File: src/rtl/branch_predictor_2bit.sv
// ---------------------------------------------------------------------------
// branch_predictor_2bit
//
// Direct-mapped table of 2-bit saturating counters, indexed by the low
// word-address bits of the PC. The IF stage looks up a prediction and gets a
// registered counter value one cycle later. The EX stage writes back resolved
// branch outcomes. Lookups and mispredictions are counted for performance
// measurement.
//
// Ports:
//   Clk            rising-edge clock
//   Reset          synchronous, active-low reset
//   LookupValid    IF requests a prediction this cycle
//   LookupPC       PC of the fetched instruction
//   PredState      registered counter value of the last accepted lookup
//   PredTaken      PredState[1], registered together with PredState
//   PredValid      high the cycle after an accepted lookup
//   UpdValid       EX resolves a branch this cycle
//   UpdPC          PC of the resolving branch
//   UpdTaken       resolved outcome (1 = taken)
//   UpdMispredict  EX detected a wrong prediction for this branch
//   LookupCount    accepted lookups since reset (saturating)
//   MispredCount   valid mispredicted updates since reset (saturating)
// ---------------------------------------------------------------------------
module branch_predictor_2bit #(
    parameter int IDX_BITS = 6,
    parameter int CNT_W    = 16
) (
    input  logic             Clk,
    input  logic             Reset,
    input  logic             LookupValid,
    input  logic [31:0]      LookupPC,
    output logic [1:0]       PredState,
    output logic             PredTaken,
    output logic             PredValid,
    input  logic             UpdValid,
    input  logic [31:0]      UpdPC,
    input  logic             UpdTaken,
    input  logic             UpdMispredict,
    output logic [CNT_W-1:0] LookupCount,
    output logic [CNT_W-1:0] MispredCount
);

    localparam int DEPTH = 1 << IDX_BITS;

    logic [1:0]          counter_table [DEPTH];
    logic [IDX_BITS-1:0] lookup_idx;
    logic [IDX_BITS-1:0] upd_idx;
    logic [1:0]          upd_old;
    logic [1:0]          upd_new;
    logic [1:0]          lookup_val;
    logic                unused_pc_bits;

    assign lookup_idx = LookupPC[IDX_BITS+1:2];
    assign upd_idx    = UpdPC[IDX_BITS+1:2];

    // Byte-offset and upper PC bits take no part in indexing; the table is
    // untagged so aliasing PCs deliberately share an entry.
    assign unused_pc_bits = ^{LookupPC[31:IDX_BITS+2], LookupPC[1:0],
                              UpdPC[31:IDX_BITS+2], UpdPC[1:0]};

    // Saturating increment/decrement of the entry being updated.
    always_comb begin
        upd_old = counter_table[upd_idx];
        upd_new = upd_old;
        if (UpdTaken) begin
            if (upd_old != 2'b11) begin
                upd_new = upd_old + 2'b01;
            end
        end else begin
            if (upd_old != 2'b00) begin
                upd_new = upd_old - 2'b01;
            end
        end
    end

    // Write-first bypass: a lookup hitting the entry being updated in the
    // same cycle sees the post-update value.
    always_comb begin
        lookup_val = counter_table[lookup_idx];
        if (UpdValid && (upd_idx == lookup_idx)) begin
            lookup_val = upd_new;
        end
    end

    // Counter table: reset to weakly not-taken; reset drops any update.
    always_ff @(posedge Clk) begin
        if (!Reset) begin
            for (int i = 0; i < DEPTH; i++) begin
                counter_table[i] <= 2'b01;
            end
        end else if (UpdValid) begin
            counter_table[upd_idx] <= upd_new;
        end
    end

    // Prediction output register; state holds when no lookup is accepted.
    always_ff @(posedge Clk) begin
        if (!Reset) begin
            PredState <= 2'b01;
            PredTaken <= 1'b0;
            PredValid <= 1'b0;
        end else begin
            PredValid <= LookupValid;
            if (LookupValid) begin
                PredState <= lookup_val;
                PredTaken <= lookup_val[1];
            end
        end
    end

    // Statistics counters saturate at all-ones rather than wrapping.
    always_ff @(posedge Clk) begin
        if (!Reset) begin
            LookupCount  <= '0;
            MispredCount <= '0;
        end else begin
            if (LookupValid && (LookupCount != {CNT_W{1'b1}})) begin
                LookupCount <= LookupCount + 1'b1;
            end
            if (UpdValid && UpdMispredict && (MispredCount != {CNT_W{1'b1}})) begin
                MispredCount <= MispredCount + 1'b1;
            end
        end
    end

endmodule

File: config.mk
export PLATFORM = ihp-sg13g2
export DESIGN_NAME = branch_predictor_2bit
export DESIGN_NICKNAME = d
export VERILOG_FILES = /design/src/rtl/branch_predictor_2bit.sv
export SDC_FILE = /design/constraint.sdc
export NUM_CORES = 1
export LEC_CHECK = 0
export ABC_AREA = 1
export BUFFER_PORTS_ARGS = -buffer_cell sg13g2_buf_2
export CELL_PAD_IN_SITES_DETAIL_PLACEMENT = 0
export CELL_PAD_IN_SITES_GLOBAL_PLACEMENT = 1
export CORE_MARGIN = 24
export CORE_UTILIZATION = 25
export CTS_CLUSTER_SIZE = 5
export DETAILED_ROUTE_END_ITERATION = 8
export PLACE_DENSITY_LB_ADDON = 0.08
export SKIP_CTS_REPAIR_TIMING = 1
export SYNTH_ARGS = -nofsm -noshare
export SYNTH_HDL_FRONTEND = slang
export SYNTH_SLANG_ARGS = --single-unit
export TNS_END_PERCENT = 20
File: constraint.sdc
create_clock -name Clk -period 1.55 [get_ports Clk]
set_input_delay 0.2325 -clock Clk [delete_from_list [all_inputs] [get_ports Clk]]
set_output_delay 0.2325 -clock Clk [all_outputs]
set_load 0.02 [all_outputs]
==> results.txt, run 1 <==
* Status: finished with violations
- The final reports fail on max-fanout violations, negative setup slack.
- HPWL after DPL: 47100 um
* Hold/Removal Path Class: primary input to flop
- Area growth, synth to finish: 33.2%
* Static leakage power: ~3000 nW
* Tightest Pin Transition: around 280 ps
- In this run, synthesis produced a sequential element count of about 160.
- The largest total area in the synthesized netlist belongs to sg13g2_dfrbpq_1.
* DR WL/cell: 31.3 um
* Final critical delay including setup and external delays: approximately 1600 ps
- The final-report max-slew violation count is 0.
- Filler Cells Inserted: 4916
* Top cell type's share of synthesized area: 0.440
- In the global route stage, overall resource usage came out at 0.0772.
- Residual DRC: 0
- The critical path in this run is classified as flop to flop.
- Post-placement cell area: approximately 22000 sq um
- Worst setup SP type: flop
- Dividing total power by cell area gives a power density of 463 nW/um^2.
- Overall routed net length: just under 60000 um
* Period utilization: 1.02
* Max-slew headroom: 0.888
- The first TritonRoute pass finished after 4 iterations.
- Final Wtd Congestion: 0.496
* Number of global-route vias before repair: 11000
* Final-layout setup total negative slack: -88.8 ps
- Overall die height: 318 um
- The count of buffers added on input and output ports is 53.
- Total design power: ~11 mW
- Summed over all nets, the switching power comes to 2.19 mW.
- For this run, the post-layout net count is 1969.
- In the final layout, the share of cells above drive strength 1 is 0.176.
- Count of placed standard cells including taps: 1841
* Worst R2R Path Depth: 14
- Flop2flop setup slack: -20 ps
* Number of maximum-capacitance constraint violations: 0
- Entering global routing, the biggest net connects 17 pins.
- Clk Tree Root Cell: sg13g2_buf_8
- Based on the critical path, the design can be clocked at up to 0.635 GHz.
- Internal Power: 9.01 mW
- In this run the number of H-tree levels came out at 5.
- Switching Share: 0.196
* Number of max-fanout violations in the final report: 1
- In this run the worst path has a maximum fanout of 5.
- The first global-routing pass estimated 85900 um of wire.
* Distinct cell type count of the synthesized netlist: 30
- The share of total power dissipated in sequential elements is 0.491.
* Required time reported for the critical path endpoint: 1800 ps
- RSZ-0062 raised after global routing: yes
- Number of DRC markers in iteration 0: 483
- Count of antenna diodes in the layout: 0
- Starting density of the core: 0.255
- Counting every instance in the synthesized netlist gives 1408.
- TritonCTS built the clock tree.
- Area inside the core boundary: 71300 sq um
- Average instance area after synthesis: 12.9 sq um
- Final number of hold-violating endpoints: 0
- Leftover overflow at the end of global routing: 0
- The floorplan has 70 rows.
- No sink is reached through more buffers than the 3 on the longest clock path.
- The clock drives approximately 160 sinks.
* CP Capture Type: flop
* Final number of setup-violating endpoints: 7
- In the post-synthesis netlist, the biggest area contributors are sg13g2_dfrbpq_1 (44%), sg13g2_nand2_1 (10%), sg13g2_nor2_1 (8.0%).
- The die covers 101000 sq um.
- The die is between 300 and 400 um wide.
* Initial antenna violation count: 0
- Buffers inserted during clock tree synthesis total 49.
- For this run, the number of standard cells in the final layout without fillers is 1901.
- Clock network power share: 0.412
* Core utilization of the finished layout: 0.340
* Post-route antenna net violation count: 0
- IR Drop Worst-Case VDD: 17.0 mV
* Worst Slack Setup Final: -24.4 ps
- Setup clock skew after layout: 12.6 ps
- I/O pin cnt: 106
* Inserted tap cell count: 0
- With fillers left out, the area of the finished cells amounts to 24200 sq um.
- Area of the mapped netlist: 18200 sq um
- Clk slew on worst S/H paths: 30 ps
* Detail-routed via count per cell: approximately 5.5
- The detailed router placed 10400 vias in this run.
* Sequential-to-total area share from yosys stat: 0.440
* Arrival time worst endpoint: 1830 ps
- The later pin in the worst-skew pair is clocked with a latency of between 300 and 400 ps.
* Number of warnings printed during yosys synthesis: 1
- Fraction of power consumed by combinational cells: 0.097
- Along the worst hold path, the cell count comes to 4.
[final cells by class]
type                            count  area (sq um)  share of cell area
Sequential cell                   163          8010               0.331
Clock buffer                       50          1510              0.0625
Clock inverter                      3          16.3            0.000675
Timing Repair Buffer              351          3900               0.161
Inverter                          200          1160              0.0478
Multi-Input combinational cell    971          8420               0.348
Tie cell                          163          1180              0.0489
[routing by layer]
metal / wire length (um) / vias to the layer above / share of wire / track usage
Metal1: - / 5523 / - / -
Metal5: 0 / - / 0 / 0
Metal3: 28800 / 165 / 0.48 / 0.138
Metal2: 29300 / 4739 / 0.49 / 0.172
Metal4: 1380 / 0 / 0.023 / 0.00146
[placed cells by master, fill, tap and decap left out, types with 23 or more instances in the layout]
cell               n
sg13g2_nand3_1   103
sg13g2_buf_16     27
sg13g2_a22oi_1    57
sg13g2_o21ai_1   155
sg13g2_tiehi     163
sg13g2_a21oi_1    86
sg13g2_nand2_1   239
sg13g2_buf_1     174
sg13g2_nor3_1     33
sg13g2_inv_2      25
sg13g2_buf_8      69
sg13g2_inv_1     174
sg13g2_nor2_2     23
sg13g2_buf_2     111
sg13g2_nand2_2    26
sg13g2_nor2_1    186
sg13g2_dfrbpq_1  151
[critical path, cell delays in order (launching register included)]
cell,delay (ps)
sg13g2_dfrbpq_1,180
sg13g2_nand3_1,80
sg13g2_buf_4,100
sg13g2_nor2b_2,60
sg13g2_nand3_1,110
sg13g2_nor3_2,120
sg13g2_nand3_1,140
sg13g2_nor3_2,130
sg13g2_nand2_2,80
sg13g2_nor2_2,60
sg13g2_nand2_2,100
sg13g2_buf_2,120
sg13g2_nand2_1,50
sg13g2_nand2_1,50
sg13g2_a21oi_1,70
[cells by family after synthesis]
kind of cell / synth area share
AND/OR/NAND/NOR: 0.291
AO/OA/AOI/OAI: 0.156
buffers and inverters: 0.105
flip-flops: 0.440
XOR/XNOR: 0.00719
other: 0.000400
[cells in the mapped netlist]
library cell	number
sg13g2_a22oi_1	57
sg13g2_inv_2	1
sg13g2_nand3_1	103
sg13g2_nand4_1	2
sg13g2_nor4_1	3
sg13g2_nor3_1	37
sg13g2_nand2_2	8
sg13g2_a21o_1	1
sg13g2_nand2_1	257
sg13g2_nor2_1	199
sg13g2_a221oi_1	1
sg13g2_nand3b_1	2
sg13g2_buf_1	41
sg13g2_xor2_1	2
sg13g2_nand2b_1	20
sg13g2_dfrbpq_1	163
sg13g2_buf_4	14
sg13g2_inv_4	4
sg13g2_nor2b_1	5
sg13g2_nor2_2	10
sg13g2_a21oi_1	87
sg13g2_and2_1	4
sg13g2_nor2b_2	2
sg13g2_buf_8	9
sg13g2_tiehi	1
sg13g2_inv_1	195
sg13g2_xnor2_1	7
sg13g2_buf_2	9
sg13g2_nor3_2	9
sg13g2_o21ai_1	155
[flip-flops by register name, summed over array words and instances, names as in the netlist]
name           cells
counter_table    128
LookupCount       16
MispredCount      16
PredState          2
PredValid          1
[stage by stage]
stage / setup slack (ps) / hold slack [ps]
2_1_floorplan: 8.41 / 268
3_3_place_gp: -682 / 280
3_5_place_dp: -668 / 283
4_1_cts: -244 / 65.6
5_1_grt: -209 / 104
6_report: -24.4 / 128
[power by group through the flow]
stage                     Sequential (mW)  Combinational (mW)  Clock (mW)
after floorplan                      5.56               0.496           0
after global placement               5.55                1.04           0
after detailed placement             5.55                1.04           0
after CTS                            5.50                1.04        4.72
after global routing                 5.50                1.19        4.92
final                                5.51                1.09        4.61
[worst paths after layout]
kind | from | to
worst max register to register | MispredCount[1]$_SDFFE_PN0P_ | MispredCount[5]$_SDFFE_PN0P_
worst min-delay path | LookupValid | LookupCount[3]$_SDFFE_PN0P_
worst min register to register | counter_table[44][1]$_SDFFCE_PN0P_ | counter_table[44][1]$_SDFFCE_PN0P_
worst max-delay path | MispredCount[1]$_SDFFE_PN0P_ | MispredCount[5]$_SDFFE_PN0P_
Power figures use the tool's default switching activity.
==> inputs of run 2 (changes only) <==
- HOLD_SLACK_MARGIN: not set -> 0.15
==> run 2 against run 1 <==
Compared with the run above: the flow still finishes with violations (max-fanout violations, negative setup slack); combinational power hardly changed; critical endpoint unchanged; total power barely moved; non-clock buffer count rose by 1; fmax shrank 0.20%; worst hold slack better by 110 ps; wire length is essentially flat; final cell count barely moved; clock power barely moved; design area about the same.
==> results.txt, run 2 (synthesis results as in run 1) <==
* Standard cell with the maximum stage delay on the critical path: sg13g2_dfrbpq_1 (unchanged)
- Die width: 318 um (unchanged)
* Post-layout net count: 1970 (was 1969)
- Arrival time worst endpoint: 1830 ps (about the same)
* Number of DRC markers in iteration 0: 458 (was 483)
* Worst R2R Path Depth: 14 (unchanged)
* Required time reported for the critical path endpoint: 1800 ps (about the same)
- Top Registers: counter_table (128), LookupCount (16), MispredCount (16) (unchanged).
* Largest reg by FF count: counter_table (unchanged)
- Total of buffers placed on input and output ports: 53 (unchanged)
- The first-pass GRT wire length came to 85900 um (unchanged).
- The overall overflow remaining after global route came to 0 (unchanged).
- The number of H-tree levels was 5 (unchanged).
* List of cells traversed by the critical path: nand3_1 -> buf_4 -> nor2b_2 -> nand3_1 -> nor3_2 -> nand3_1 -> nor3_2 -> nand2_2 -> nor2_2 -> nand2_2 -> buf_2 -> nand2_1 -> nand2_1 -> a21oi_1 (unchanged)
* Worst setup SP type: flop (unchanged)
* Starting density of the core: 0.255 (unchanged)
* Area of the die: 101000 sq um (unchanged)
* Crit Reg-Reg Endpoint: MispredCount[5]$_SDFFE_PN0P_ (unchanged)
- Clk slew on worst S/H paths: 30 ps (about the same)
- Critical path type: flop to flop (unchanged)
- The total length of routed Metal3 wires came to 28800 um (about the same).
* Maximum clock rate: 0.634 GHz (was 0.635 GHz)
- The tightest slew margin relative to the limit was 0.887 (was 0.888).
- The ratio of total power to cell area is 463 nW/um^2 (about the same).
* Pin count of the biggest net entering global routing: 17 (unchanged)
- Detail-routed via count per cell: 5.48 (was 5.49)
- The final setup slack of the worst path is -27.5 ps (was -24.4 ps).
* Number of flip-flops under the largest register name: 128 (unchanged)
- The internal reg-to-reg setup slack came to -30 ps (was -20 ps).
- The CTS tree is done (unchanged).
- Violations in the final reports: max-fanout violations, negative setup slack (unchanged).
* Worst min-delay path startpoint: UpdMispredict (was LookupValid)
- Cell row count: 70 (unchanged)
- RSZ-0062 raised after global routing: yes (unchanged).
* Clock network latency to the later pin of the worst-skew pair: 390 ps (about the same)
- CTS sink count: 163 (unchanged)
- The number of maximum-capacitance violations is 0 (unchanged).
- The sum of Metal4 wire segment lengths after detailed routing is 1260 um (was 1380 um).
- I/O pin cnt: 106 (unchanged)
- Final-layout setup total negative slack: -102 ps (was -88.8 ps)
- Setup clock skew after layout: 13.0 ps (was 12.6 ps)
- The number of global-route vias before repair was 11000 (unchanged).
- Period utilization: 1.02 (about the same)
- The total leakage power was 3030 nW (about the same).
- Core utilization of the finished layout: 0.340 (about the same)
- Status: finished with violations (unchanged).
* IR Drop Worst-Case VDD: 17.0 mV (about the same)
- The transition time of the tightest slew-check pin came to 283 ps (was 281 ps).
- Endpoint with the worst hold slack: MispredCount[2]$_SDFFE_PN0P_ (was LookupCount[3]$_SDFFE_PN0P_)
- CP Capture Type: flop (unchanged)
* Number of max-slew violations in the final report: 0 (unchanged)
- Leading cell types in the layout, fill and taps excluded: sg13g2_nand2_1 (239), sg13g2_nor2_1 (186), sg13g2_inv_1 (174), sg13g2_buf_1 (174), sg13g2_tiehi (163) (unchanged).
- The count of endpoints failing setup in the final report was 8 (was 7).
- Number of iterations in the first detailed-routing pass: 4 (unchanged)
- The clock root buffer master was sg13g2_buf_8 (unchanged).
- The launch instance of the worst register-to-register path was MispredCount[1]$_SDFFE_PN0P_ (unchanged).
* Count of antenna diodes in the layout: 0 (unchanged)
- Leading cell type in the layout, fill and taps excluded: sg13g2_nand2_1 (unchanged)
* Biggest fanout along the worst timing path: 5 (unchanged)
- The delay of the slowest critical-path stage was 180 ps (about the same).
* Area growth, synth to finish: 33.3% (was 33.2%)
* HPWL after DPL: 47100 um (unchanged)
- The worst min-delay path category is primary input to flop (unchanged).
- Residual DRC: 0 (unchanged)
* Inserted tap cell count: 0 (unchanged)
- Final Wtd Congestion: 0.496 (unchanged)
* Max Buffers Root-to-Sink: 3 (unchanged)
- The overall routing resource usage is 0.0772 (unchanged).
- The number of buffers added by the clock tree synthesis step came to 49 (unchanged).
* Detailed-route via count: 10400 (about the same)
* Cell mode on critical path: sg13g2_nand3_1 (unchanged)
* Final number of hold-violating endpoints: 0 (unchanged)
* Post-place setup slack: -668 ps (unchanged)
- Post-route antenna net violation count: 0 (unchanged)
- The final critical delay including setup and external delays came to 1580 ps (was 1570 ps).
- The vertical extent of the die is 318 um (unchanged).
- Number of cells on the worst hold path: 5 (was 4)
* Filler Cells Inserted: 4915 (was 4916)
- The number of antenna violations at the first check in global routing was 0 (unchanged).
- Fraction of layout instances using a drive strength above 1: 0.176 (about the same)
* Count of placed standard cells including taps: 1841 (unchanged)
* Number of standard cells in the final layout excluding fillers: 1902 (was 1901)
- Overall routed net length: 59600 um (was 59500 um)
- Total design power: 11.2 mW (about the same)
* Area inside the core boundary: 71300 sq um (unchanged)
- The max-fanout violation count came to 1 (unchanged).
- The routed length per instance came to 31.3 um (about the same).
- Metal2 wire length: 29500 um (was 29300 um)
==> run 2: stage by stage <==
stage	hold slack, ps	cell area, sq um
2_1_floorplan	268	19300
3_3_place_gp	280	22200
3_5_place_dp	283	22200
4_1_cts	65.6	23800
5_1_grt	220	24200
6_report	235	24200
==> run 2: worst max-delay path: cells and delay by family (launching register included) <==
family	cells	cell delay (ps)
AO/OA/AOI/OAI	1	70
buffers and inverters	2	220
flip-flops	1	180
AND/OR/NAND/NOR	11	980
==> run 2: where the power goes <==
part	internal, mW	switching (mW)	total (mW)
Clock	3.08	1.53	4.61
Combinational	0.440	0.652	1.09
Sequential	5.49	0.0115	5.51
Total	9.01	2.20	11.2
==> run 2: area by class of cell <==
class                           count  area (sq um)  area share
Clock buffer                       50          1510      0.0624
Clock inverter                      3          16.3    0.000674
Inverter                          200          1160      0.0477
Multi-Input combinational cell    971          8420       0.348
Sequential cell                   163          8010       0.331
Tie cell                          163          1180      0.0489
Timing Repair Buffer              352          3920       0.162
==> run 2: worst max-delay path by stage <==
stage | start | endpoint | slack (ps)
global route | MispredCount[1]$_SDFFE_PN0P_ | MispredCount[5]$_SDFFE_PN0P_ | -210
CTS | UpdPC[4] | counter_table[61][1]$_SDFFCE_PN0P_ | -240
global placement | UpdPC[4] | counter_table[19][1]$_SDFFCE_PN0P_ | -680
detailed placement | UpdPC[4] | counter_table[61][1]$_SDFFCE_PN0P_ | -670
finish | MispredCount[1]$_SDFFE_PN0P_ | MispredCount[5]$_SDFFE_PN0P_ | -30
floorplan | LookupCount[1]$_SDFFE_PN0P_ | LookupCount[0]$_SDFFE_PN0P_ | 8
==> run 2: layer usage <==
metal / vias up / track usage / part of all wire
Metal5: - / 0 / 0.000067
Metal4: 4 / 0.00146 / 0.021
Metal2: 4743 / 0.172 / 0.49
Metal3: 142 / 0.138 / 0.48
Metal1: 5526 / - / -
==> inputs of run 3 (changes only) <==
- CTS_BUF_LIST: not set -> sg13g2_buf_4 sg13g2_buf_8
==> run 3 against run 2 <==
Compared with the run above: the flow still finishes with violations (max-fanout violations, negative setup slack); final cell count up 0.11%; wire length is essentially flat; fmax about the same; global-route usage barely moved; critical path depth stayed put; design area fell by 1.0%; first-iteration DRC count up 2.2%; clock power shrank 19%; via count is 0.53% higher; flip-flop and latch count did not move; critical endpoint unchanged.
==> results.txt, run 3 (synthesis results as in run 1) <==
- The effective utilization at floorplan was 0.255 (unchanged).
- Top Registers: counter_table (128), LookupCount (16), MispredCount (16) (unchanged)
* Max-slew headroom: 0.889 (was 0.887)
- Clock network power share: 0.361 (was 0.411)
* Critical path type: flop to flop (unchanged)
- H-tree levels: 5 (unchanged)
- The pin count of the biggest net entering global routing came to 17 (unchanged).
* Biggest fanout along the worst timing path: 5 (unchanged)
- Area of the die: 101000 sq um (unchanged)
- Family with the most delay on the worst path: simple AND/OR/NAND/NOR gates (unchanged)
- The number of global-route vias before repair is 11000 (about the same).
* Number of flip-flops under the largest register name: 128 (unchanged)
- The achievable frequency was 0.634 GHz (about the same).
- The worst min-delay path category is primary input to flop (unchanged).
- Metal3 wire len: 28800 um (about the same)
- Leftover overflow at the end of global routing: 0 (unchanged)
- The final critical-path share of the clock period was 1.02 (about the same).
- The number of buffers between clock root and the deepest sink is 3 (unchanged).
- Area inside the core boundary: 71300 sq um (unchanged)
- Worst min-delay path startpoint: LookupValid (was UpdMispredict)
- The delay of the slowest critical-path stage was 180 ps (about the same).
- Final Wtd Congestion: 0.496 (unchanged)
* Count of antenna diodes in the layout: 0 (unchanged)
- The max-fanout violation count came to 1 (unchanged).
- The combinational fraction of design power is 0.107 (was 0.097).
- Clk slew on worst S/H paths: 30 ps (about the same)
* Number of maximum-capacitance constraint violations: 0 (unchanged)
- The total detailed-routing wirelength is 59500 um (was 59600 um).
* Post-route antenna net violation count: 0 (unchanged)
- The number of buffers added by the clock tree synthesis step is 49 (unchanged).
- I/O pin cnt: 106 (unchanged)
- Violations in the final reports: max-fanout violations, negative setup slack (unchanged).
- Cell mode on critical path: sg13g2_nand3_1 (unchanged)
* Worst Slack Setup Final: -28.0 ps (was -27.5 ps)
* Area growth, synth to finish: 32.0% (was 33.3%)
- Initial antenna violation count: 0 (unchanged)
* Leading cell types in the layout, fill and taps excluded: sg13g2_nand2_1 (237), sg13g2_nor2_1 (186), sg13g2_inv_1 (178), sg13g2_buf_1 (175), sg13g2_tiehi (163) (was sg13g2_nand2_1 (239), sg13g2_nor2_1 (186), sg13g2_inv_1 (174), sg13g2_buf_1 (174), sg13g2_tiehi (163))
- The setup skew after layout was 10.9 ps (was 13.0 ps).
- Filler Cells Inserted: 4934 (was 4915)
- The post-DP HPWL came to 47100 um (unchanged).
* Post-layout net count: 1972 (was 1970)
- Leading cell type in the layout, fill and taps excluded: sg13g2_nand2_1 (unchanged)
- The detailed-route via count was 10500 (was 10400).
- Clk Tree Root Cell: sg13g2_buf_8 (unchanged)
- RSZ-0062 raised after global routing: yes (unchanged).
- Cell row count: 70 (unchanged)
- Net Sw Power: 2.07 mW (was 2.20 mW)
* List of cells traversed by the critical path: nand3_1 -> buf_4 -> nor2b_2 -> nand3_1 -> nor3_2 -> nand3_1 -> nor3_2 -> nand2_2 -> nor2_2 -> nand2_2 -> buf_2 -> nand2_1 -> nand2_1 -> a21oi_1 (unchanged)
- Fraction of layout instances using a drive strength above 1: 0.175 (was 0.176)
* Overall die height: 318 um (unchanged)
- The final total negative setup slack was -87.8 ps (was -102 ps).
- The final-report max-slew violation count is 0 (unchanged).
* Wire length of the first global-routing pass: 85800 um (was 85900 um)
- The finished layout cell area is 24000 sq um (was 24200 sq um).
- Internal Power: 8.27 mW (was 9.01 mW)
- CTS sink count: 163 (unchanged)
* Switching Share: 0.200 (was 0.196)
- The die width was 318 um (unchanged).
- Tightest Pin Transition: 279 ps (was 283 ps)
- Standard cell with the maximum stage delay on the critical path: sg13g2_dfrbpq_1 (unchanged)
- The register with the highest flop count is counter_table (unchanged).
* Number of iterations in the first detailed-routing pass: 5 (was 4)
* Final number of setup-violating endpoints: 6 (was 8)
- Final number of hold-violating endpoints: 0 (unchanged)
* Metal2 wire length: 29300 um (was 29500 um)
- The largest voltage drop on the vdd net came to 10.0 mV (was 17.0 mV).
* Clock tree from TritonCTS: done (unchanged)
* Routed wire length on Metal4: 1420 um (was 1260 um)
- The required time of the critical path was 1740 ps (was 1800 ps).
* Sequential cell fraction of total power: 0.532 (was 0.491)
- Inserted tap cell count: 0 (unchanged)
- The cell area after placement was 22200 sq um (unchanged).
- The arrival time reported for the critical path endpoint came to 1770 ps (was 1830 ps).
- Final critical delay including setup and external delays: 1580 ps (about the same)
* Critical path buffer and inverter count: 2 (unchanged)
- The final worst hold slack was 191 ps (was 235 ps).
- The launch instance of the worst register-to-register path is MispredCount[1]$_SDFFE_PN0P_ (unchanged).
- The highest metal layer with signal wires is Metal5 (unchanged).
- Critical path launch point: MispredCount[1]$_SDFFE_PN0P_ (unchanged)
* Total of buffers placed on input and output ports: 53 (unchanged)
- Detail-routed via count per cell: 5.50 (was 5.48)
* Status: finished with violations (unchanged)
- CP Capture Type: flop (unchanged)
- Worst setup SP type: flop (unchanged)
- Residual DRC: 0 (unchanged)
* Clock network latency to the later pin of the worst-skew pair: 320 ps (was 390 ps)
* DR WL/cell: 31.3 um (about the same)
* Number of DRC markers in iteration 0: 468 (was 458)
- The total leakage power is 3030 nW (about the same).
* Total routing resource utilization after global routing: 0.0772 (about the same)
- Power density over the cells: 431 nW/um^2 (was 463 nW/um^2)
run 3: changes by cell type in the layout (fill, tap and decap cells not counted), sizes merged:
cell and delta:
inv +1, buf +2, dlygate4sd3 -1
run 3: cell type report:
cell class | count | area (sq um) | area share
clock buffers | 49 | 1160 | 0.0482
clock inverters | 4 | 21.8 | 0.000908
flip-flops and latches | 163 | 8010 | 0.334
multi-input cells | 971 | 8430 | 0.352
tie cells | 163 | 1180 | 0.0493
repair buffers | 354 | 4020 | 0.168
inverters | 200 | 1160 | 0.0483
run 3: worst paths after layout:
kind,end,depth (start not counted),slack (ps)
hold / removal,LookupCount[3]$_SDFFE_PN0P_,4,190
hold reg to reg,counter_table[44][1]$_SDFFCE_PN0P_,2,290
setup / recovery,MispredCount[5]$_SDFFE_PN0P_,14,-30
setup reg to reg,MispredCount[5]$_SDFFE_PN0P_,14,-30
run 3: metal layers:
metal,GRT usage,vias to the layer above
Metal3,0.138,164
Metal4,0.00146,4
Metal2,0.172,4772
Metal1,-,5530
Metal5,0,-
run 3: through the flow:
stage | worst slack [ps] | utilization | power, mW | std cells
CTS | -307 | 0.329 | 10.4 | 1894
floorplan | 8.41 | - | 6.06 | 1570
global route | -206 | 0.336 | 10.7 | 1904
global placement | -682 | 0.312 | 6.59 | 1841
detailed placement | -668 | 0.312 | 6.59 | 1841
finish | -28.0 | 0.336 | 10.3 | 1904
run 3: worst register-to-register path: cells and delay by family (launching register included):
kind	cells	stage delay, ps
flip-flops	1	180
buffers and inverters	2	220
AND/OR/NAND/NOR	11	980
AO/OA/AOI/OAI	1	70
run 3: power groups by stage:
stage                     sequential [mW]  clock [mW]  combinational [mW]
after floorplan                      5.56           0               0.496
after global placement               5.55           0                1.04
after detailed placement             5.55           0                1.04
after CTS                            5.50        3.82                1.04
after global routing                 5.50        4.03                1.21
final                                5.50        3.73                1.11
